### src/rtl/interval_timer.sv
// interval_timer: memory-mapped programmable down-counting timer that
// drives one CP0 hardware interrupt line.
//
// Ports:
//   clk    system clock, rising edge active
//   reset  asynchronous, active-high reset
//   Addr   word offset in the timer window (0 CTRL, 1 PRESET, 2 COUNT, 3 reserved)
//   WE     register write enable from the bridge
//   Din    write data
//   Dout   read data, combinational from Addr
//   IRQ    interrupt request (IM & irq_flag), registered sources only
//
// Optional build macro TIMER_PRESCALE_EN: adds an 8-bit prescaler so COUNT
// decrements once every PRESCALE_DIV cycles spent in CNT (legal 1..256).
module interval_timer #(
   parameter int unsigned PRESCALE_DIV = 1
) (
   input  logic        clk,
   input  logic        reset,
   input  logic [1:0]  Addr,
   input  logic        WE,
   input  logic [31:0] Din,
   output logic [31:0] Dout,
   output logic        IRQ
);

   localparam int unsigned DATA_W = 32;
   localparam int unsigned CTRL_W = 4;

   typedef enum logic [1:0] {
      S_IDLE = 2'd0,
      S_LOAD = 2'd1,
      S_CNT  = 2'd2,
      S_INT  = 2'd3
   } state_t;

   // Reject out-of-range divider at elaboration.
   if (PRESCALE_DIV < 1 || PRESCALE_DIV > 256) begin : g_bad_div
      $error("interval_timer: PRESCALE_DIV must be in 1..256");
   end

   state_t              state;
   logic [CTRL_W-1:0]   ctrl;
   logic [DATA_W-1:0]   preset;
   logic [DATA_W-1:0]   count;
   logic                irq_flag;

   logic                en;
   logic [1:0]          mode;
   logic                im;
   logic                ctrl_we_c;
   logic                preset_we_c;
   logic                tick_c;

   assign en          = ctrl[0];
   assign mode        = ctrl[2:1];
   assign im          = ctrl[3];
   assign ctrl_we_c   = WE && (Addr == 2'd0);
   assign preset_we_c = WE && (Addr == 2'd1);

`ifdef TIMER_PRESCALE_EN
   localparam logic [7:0] PRESC_LAST = 8'(PRESCALE_DIV - 1);

   logic [7:0] presc;

   // Counts cycles spent counting; a tick fires on the last cycle of each divide window.
   assign tick_c = (presc == PRESC_LAST);

   always_ff @(posedge clk or posedge reset) begin
      if (reset) begin
         presc <= 8'd0;
      end else if (state == S_LOAD) begin
         presc <= 8'd0;
      end else if (state == S_CNT && en) begin
         presc <= tick_c ? 8'd0 : presc + 8'd1;
      end
   end
`else
   assign tick_c = 1'b1;
`endif

   // Timer FSM plus register file; software writes are applied last so they
   // override the FSM's EN clear and irq_flag set in the same cycle.
   always_ff @(posedge clk or posedge reset) begin
      if (reset) begin
         state    <= S_IDLE;
         ctrl     <= '0;
         preset   <= '0;
         count    <= '0;
         irq_flag <= 1'b0;
      end else begin
         case (state)
            S_IDLE: begin
               if (en) state <= S_LOAD;
            end
            S_LOAD: begin
               count <= preset;
               state <= S_CNT;
            end
            S_CNT: begin
               if (!en) begin
                  state <= S_IDLE;
               end else if (tick_c) begin
                  // COUNT of 0 or 1 both terminate, so PRESET=0 acts as PRESET=1.
                  if (count > DATA_W'(1)) begin
                     count <= count - DATA_W'(1);
                  end else begin
                     count    <= '0;
                     irq_flag <= 1'b1;
                     state    <= S_INT;
                  end
               end
            end
            S_INT: begin
               if (mode == 2'd1) begin
                  irq_flag <= 1'b0;
                  state    <= S_LOAD;
               end else begin
                  ctrl[0] <= 1'b0;
                  state   <= S_IDLE;
               end
            end
            default: state <= S_IDLE;
         endcase

         if (ctrl_we_c)   ctrl   <= Din[CTRL_W-1:0];
         if (preset_we_c) preset <= Din;
         if (ctrl_we_c || preset_we_c) irq_flag <= 1'b0;
      end
   end

   // Read mux; all sources are registers, so Dout is 0 while reset is held.
   always_comb begin
      Dout = '0;
      case (Addr)
         2'd0:    Dout = {{(DATA_W-CTRL_W){1'b0}}, ctrl};
         2'd1:    Dout = preset;
         2'd2:    Dout = count;
         default: Dout = '0;
      endcase
   end

   assign IRQ = im & irq_flag;

endmodule

### config.mk
export PLATFORM = asap7
export DESIGN_NAME = interval_timer
export DESIGN_NICKNAME = d
export VERILOG_FILES = /design/src/rtl/interval_timer.sv
export SDC_FILE = /design/constraint.sdc
export NUM_CORES = 1
export LEC_CHECK = 0
export BUFFER_PORTS_ARGS = -buffer_cell BUFx2_ASAP7_75t_R
export CORE_UTILIZATION = 45
export CORNER = BC
export CTS_CLUSTER_SIZE = 8
export DETAILED_ROUTE_END_ITERATION = 8
export GPL_TIMING_DRIVEN = 0
export PLACE_DENSITY = 0.66
export SKIP_CTS_REPAIR_TIMING = 1
export SLEW_MARGIN = 30
export SYNTH_ARGS = -nofsm -noshare
export SYNTH_HDL_FRONTEND = slang
export SYNTH_SLANG_ARGS = --single-unit
### constraint.sdc
# times in ps, capacitances in fF
create_clock -name clk -period 625 [get_ports clk]
set_input_delay 125 -clock clk [delete_from_list [all_inputs] [get_ports clk]]
set_output_delay 125 -clock clk [all_outputs]
set_load 2 [all_outputs]
======== Word level (Yosys, flattened, before mapping) ========
Index checks and enable logic that the tools add are counted.
operators by class
  $add $sub $neg .......................... 1
  order comparisons ....................... 1
  equality and inequality tests ........... 13
  mux-type cells .......................... 17
  bitwise operators ....................... 1
  reduce and logical (&&, ||, !) cells .... 12
operators with widths
  operator                                                        number
  one-hot mux 32 bit (3 select lines)                             1
  2-to-1 mux 32 bit                                               2
  one-hot mux 32 bit (2 select lines)                             1
  greater-than comparator 32 x 1 -> 1 bit, second input constant  1
  subtractor 32 x 1 -> 32 bit, second input constant              1
  != test 3 bit, second input constant                            4
  2-to-1 mux 1 bit                                                8
  one-hot mux 2 bit (4 select lines)                              1
  == test 2 x 1 -> 1 bit, second input constant                   3
  == test 2 bit, second input constant                            3
  2-to-1 mux 2 bit                                                3
  != test 2 bit, second input constant                            3
  AND reduction 2 bit                                             3
  logical NOT 2 bit                                               2
  AND reduction 4 bit                                             1
  nonzero test 2 bit                                              2
  nonzero test 3 bit                                              1
  logical AND 1 bit                                               2
  one-hot mux 1 bit (2 select lines)                              1
  AND 1 bit                                                       1
  logical OR 1 bit                                                1
word-level totals
  bits in registers ....................... 71
  output and inout port bits .............. 33

======== Longest topological paths before layout ========
  depth in word-level cells ............... 5
  mapped depth ............................ 8

======== Worst setup path after synthesis ========
OpenSTA, ideal clock, no wires.
  kind .................................... input port to output port
  start point ............................. in Addr[1]
  end point ............................... out Dout[11]
  arrival time ............................ 247.8 ps
  data required time ...................... 500.0 ps
  slack ................................... 252.2 ps
  stages .................................. 5
  cell sequence ........................... BUFx2 > OR2x2 > BUFx2 > BUFx2 > OAI22x1
on the way
  word-level cells in the longest chain between the ends .. 2
RTL lines
  element                                  line  RTL
  start, declared                          20    input logic [1:0] Addr,
  == test 2 bit (tied with other cells)    135   case (Addr)
  one-hot mux 32 bit (3 select lines) (*)  135
  end, declared                            23    output logic [31:0] Dout,
Mark *: on every way between the ends. The rest lies on a longest branch, timed or not.

======== Final worst setup path ========
  start point ............................. in Addr[0]
  end point ............................... out Dout[19]
The elaborated chain is that of the path after synthesis.

==> out/summary.log <==
INFO  logic_synthesis synth_area=71.54squm
INFO  sta            fin_skew=3.378ps
INFO  sta            slew_at_the_pin_with_the_worst_max_slew_slack=106.5ps
INFO  pwr            p_leak=41.52nW
INFO  cts            tritoncts=done
INFO  place          dp_hpwl=1337um
INFO  cts            clock_tree.root_cell=BUFx4_ASAP7_75t_R
INFO  logic_synthesis synth_area_leaders=DFFASRHQNx1_ASAP7_75t_R 38%, NAND2x1_ASAP7_75t_R 9.0%, OAI22x1_ASAP7_75t_R 8.2%
INFO  sta            setup-tns-final=0ps
INFO  drt            number_of_iterations_in_the_first_detailed_routing_pass=4
INFO  logic_synthesis syn_avg_cell_area=0.1397squm
INFO  grt            grt_start_max_net_pins=30
INFO  drt            drt-vias-per-instance=7.509
INFO  cts            cts_buffers=9
INFO  logic_synthesis synth_area_leader_cell=DFFASRHQNx1_ASAP7_75t_R
INFO  critical_path  reg2reg_slack=375ps
INFO  grt            grt_pass1_wl=2771um
INFO  critical_path  end_kind=output port
INFO  logic_synthesis fraction_of_synthesis_flops_using_an_asynchronous_set_or_reset_pin=100.0%
INFO  critical_path  path_class=in -> out
INFO  logic_synthesis synth_top_flop_cell=DFFASRHQNx1_ASAP7_75t_R
INFO  sta            final-setup-viol-count=0
INFO  drt            avgRoutedWirePerCell=2.361um
INFO  floorplanning  placement_rows=46
INFO  critical_path  cp.required=500ps
INFO  final_layout   area_growth_syn_to_layout=18.12%
INFO  critical_path  cp_slowest_stage_delay=40ps
INFO  place          buffer_ports.inserted=68
INFO  floorplanning  initial_core_util=45.78%
INFO  sta            timing.max_slew.rel_slack=66.72%
INFO  final_layout   n_fill_cell=876
INFO  drt            detailroute.via_count=5699
INFO  final_layout   multi_input_comb_area=39.45squm
INFO  critical_path  r2r_end=count[18]
INFO  sta            report.final.hold_viol_count=0
INFO  final_layout   design_area=84.51squm
INFO  sta            minimum_period_implied_by_the_final_worst_setup_slack=419.0ps
INFO  logic_synthesis yosys.area.top_type_share=37.62%
INFO  place          globalplace.congestion=0.5830
INFO  floorplanning  dieArea=213.4squm
INFO  floorplanning  core_area=156.3squm
INFO  floorplanning  die_w=14.61um
INFO  drt            m2Wirelength=684um
INFO  critical_path  timing.critical_path.buf_inv=5
INFO  critical_path  worstPathArrival=294ps
INFO  logic_synthesis synth-seq-cells=71
INFO  drt            routed_wirelength=1792um
INFO  final_layout   final_cell_count_no_fill=759
INFO  final_layout   seq_cell_area=26.91squm
INFO  cts            cts.htree.levels=3
INFO  critical_path  setup.worst_path.end=Dout[19]
INFO  run_status     outcome=finished clean
INFO  drt            detailedRoute.firstIterationViolations=138
INFO  sta            period_share=67.04%
INFO  final_layout   antennaDiodeCount=0
INFO  min_path       min-delay-path-class=reg -> reg
INFO  logic_synthesis synthCells=512
INFO  place          numPlacedInstances=744
INFO  place          dpl_cell_area=82.84squm
INFO  drt            m4RoutedLength=149um
INFO  critical_path  critical_path.top_delay_family=buffers and inverters
INFO  critical_path  critical_path.slowest_cell=BUFx2_ASAP7_75t_R
INFO  critical_path  timing.reg2reg.worst_path_depth=6
INFO  floorplanning  die-height=14.61um
INFO  critical_path  startpoint=Addr[0]
INFO  cts            deepest_clock_path_buffer_count=2
INFO  drt            postRouteAntennaNets=0
INFO  cts            clkSlewWorstSetupHoldPaths=16ps
INFO  drt            drc=0
INFO  critical_path  critPathMostFrequentCell=BUFx2_ASAP7_75t_R
INFO  critical_path  r2r_start=state[0]
INFO  logic_synthesis ys_warn_count=1
INFO  pwr            cellPowerDensity=11260nW/um^2
INFO  final_layout   drive_gt1_share=37.03%
INFO  min_path       holdCritStartpoint=preset[31]
INFO  drt            wl_m3=904um
INFO  final_layout   finish.net_count=700
INFO  critical_path  cp-start-kind=input port
INFO  critical_path  critical_path_peak_fanout=10
INFO  sta            timing.final.max_slew_violations=0
INFO  flow_run       max-cap-violations=0
INFO  sta            highest_clock_rate=2387MHz
INFO  grt            number_of_global_route_vias_before_repair=5328
INFO  grt            globalRouteOverflowTotal=0
INFO  sta            grt_setup_unrepaired=false
INFO  floorplanning  ioPinCount=70
INFO  pwr            power.ir.vdd_worst=2.246mV
INFO  logic_synthesis distinct_cell_type_count_after_synthesis=33
INFO  critical_path  cp_cell_sequence=BUFx2 -> INVx1 -> OR2x2 -> BUFx2 -> BUFx2 -> OAI22x1 -> BUFx2
INFO  grt            globalRouteTotalUtil=10.39%
INFO  cts            insertion_delay=48ps
INFO  logic_synthesis synth.yosys.seq_area_share=37.62%
INFO  critical_path  critical_path_depth=7
INFO  cts            cts.sink_count=71
state kept, by name (all words and copies together) (netlist names):
register / count
preset: 32
state: 2
count: 32
ctrl: 4
irq_flag: 1
cell families after synthesis:
group           Yosys count  synth area share (%)
compound gates          193                 32.16
buf+inv                  76                 7.173
flops                    71                 37.62
other cells               1               0.06114
simple gates            171                 22.99
cells in the mapped netlist, types with 2 or more instances:
master                   instances
OA211x2_ASAP7_75t_R             13
DFFASRHQNx1_ASAP7_75t_R         71
OA22x2_ASAP7_75t_R               3
AND2x2_ASAP7_75t_R              20
AO21x1_ASAP7_75t_R              41
NAND3x1_ASAP7_75t_R              8
NOR2x1_ASAP7_75t_R               8
BUFx6f_ASAP7_75t_R               3
OA31x2_ASAP7_75t_R               2
OA21x2_ASAP7_75t_R              56
OAI21x1_ASAP7_75t_R             12
AND3x1_ASAP7_75t_R              20
OR3x1_ASAP7_75t_R                7
BUFx3_ASAP7_75t_R                4
OR2x2_ASAP7_75t_R                4
OAI22x1_ASAP7_75t_R             40
INVx1_ASAP7_75t_R               25
AOI21x1_ASAP7_75t_R              5
AND4x1_ASAP7_75t_R              21
BUFx2_ASAP7_75t_R               43
AO31x2_ASAP7_75t_R               8
AND5x1_ASAP7_75t_R               4
AO32x1_ASAP7_75t_R              11
NAND2x1_ASAP7_75t_R             74
where the power goes:
part	total, W	internal [W]	switching (W)
logic	0.000520	0.000240	0.000280
registers	0.000311	0.000250	0.0000609
clock network	0.000121	0.0000618	0.0000587
total	0.000951	0.000552	0.000399
through the flow:
step / utilization [%] / hold slack, ps / power (W) / setup WS [ps]
after floorplan: - / 43.61 / 0.0007453 / 252.2
after global placement: 52.63 / 46.22 / 0.0008235 / 210.7
after detailed placement: 53.01 / 46.65 / 0.0008295 / 208.2
after CTS: 54.08 / 46.91 / 0.0009492 / 208.2
after global routing: 54.08 / 48.91 / 0.0009811 / 200.8
final: 54.08 / 47.46 / 0.0009512 / 206.0
cell usage in the layout, fill, tap and decap left out, drive strengths merged, types with 20 or more instances in the layout:
cell type	instances
OAI22	40
AND3	21
INV	25
BUF	136
TIEHI	71
AND4	22
AO21	41
NAND2	74
OA21	56
DFFASRHQN	71
AND2	20
per-layer routing:
metal  GRT usage [%]  vias up  share of wire (%)
M3             21.37      330                 50
M6                 0        0                  0
M7                 0        -                  0
M5             2.845        0                3.0
M2             23.76     3239                 38
M4             2.486       58                8.3
M1                 -     2072                  -
final cells by class:
type / instances / share of cell area (%)
Clock buffer: 15 / 1.967
Tap cell: 92 / 3.175
Inverter: 25 / 1.311
Buffer: 51 / 4.779
Timing Repair Buffer: 70 / 6.556
Multi-Input combinational cell: 364 / 46.69
Sequential cell: 71 / 31.85
Tie cell: 71 / 3.675
how the worst min path moves through the flow:
| stage | depth (start not counted) | to |
|---|---|---|
| 6_report | 1 | count[31] |
| 5_1_grt | 1 | count[31] |
| 4_1_cts | 1 | count[31] |
| 3_5_place_dp | 1 | count[31] |
| 3_3_place_gp | 1 | count[31] |
| 2_1_floorplan | 1 | count[31] |
Power figures use the tool's default switching activity.
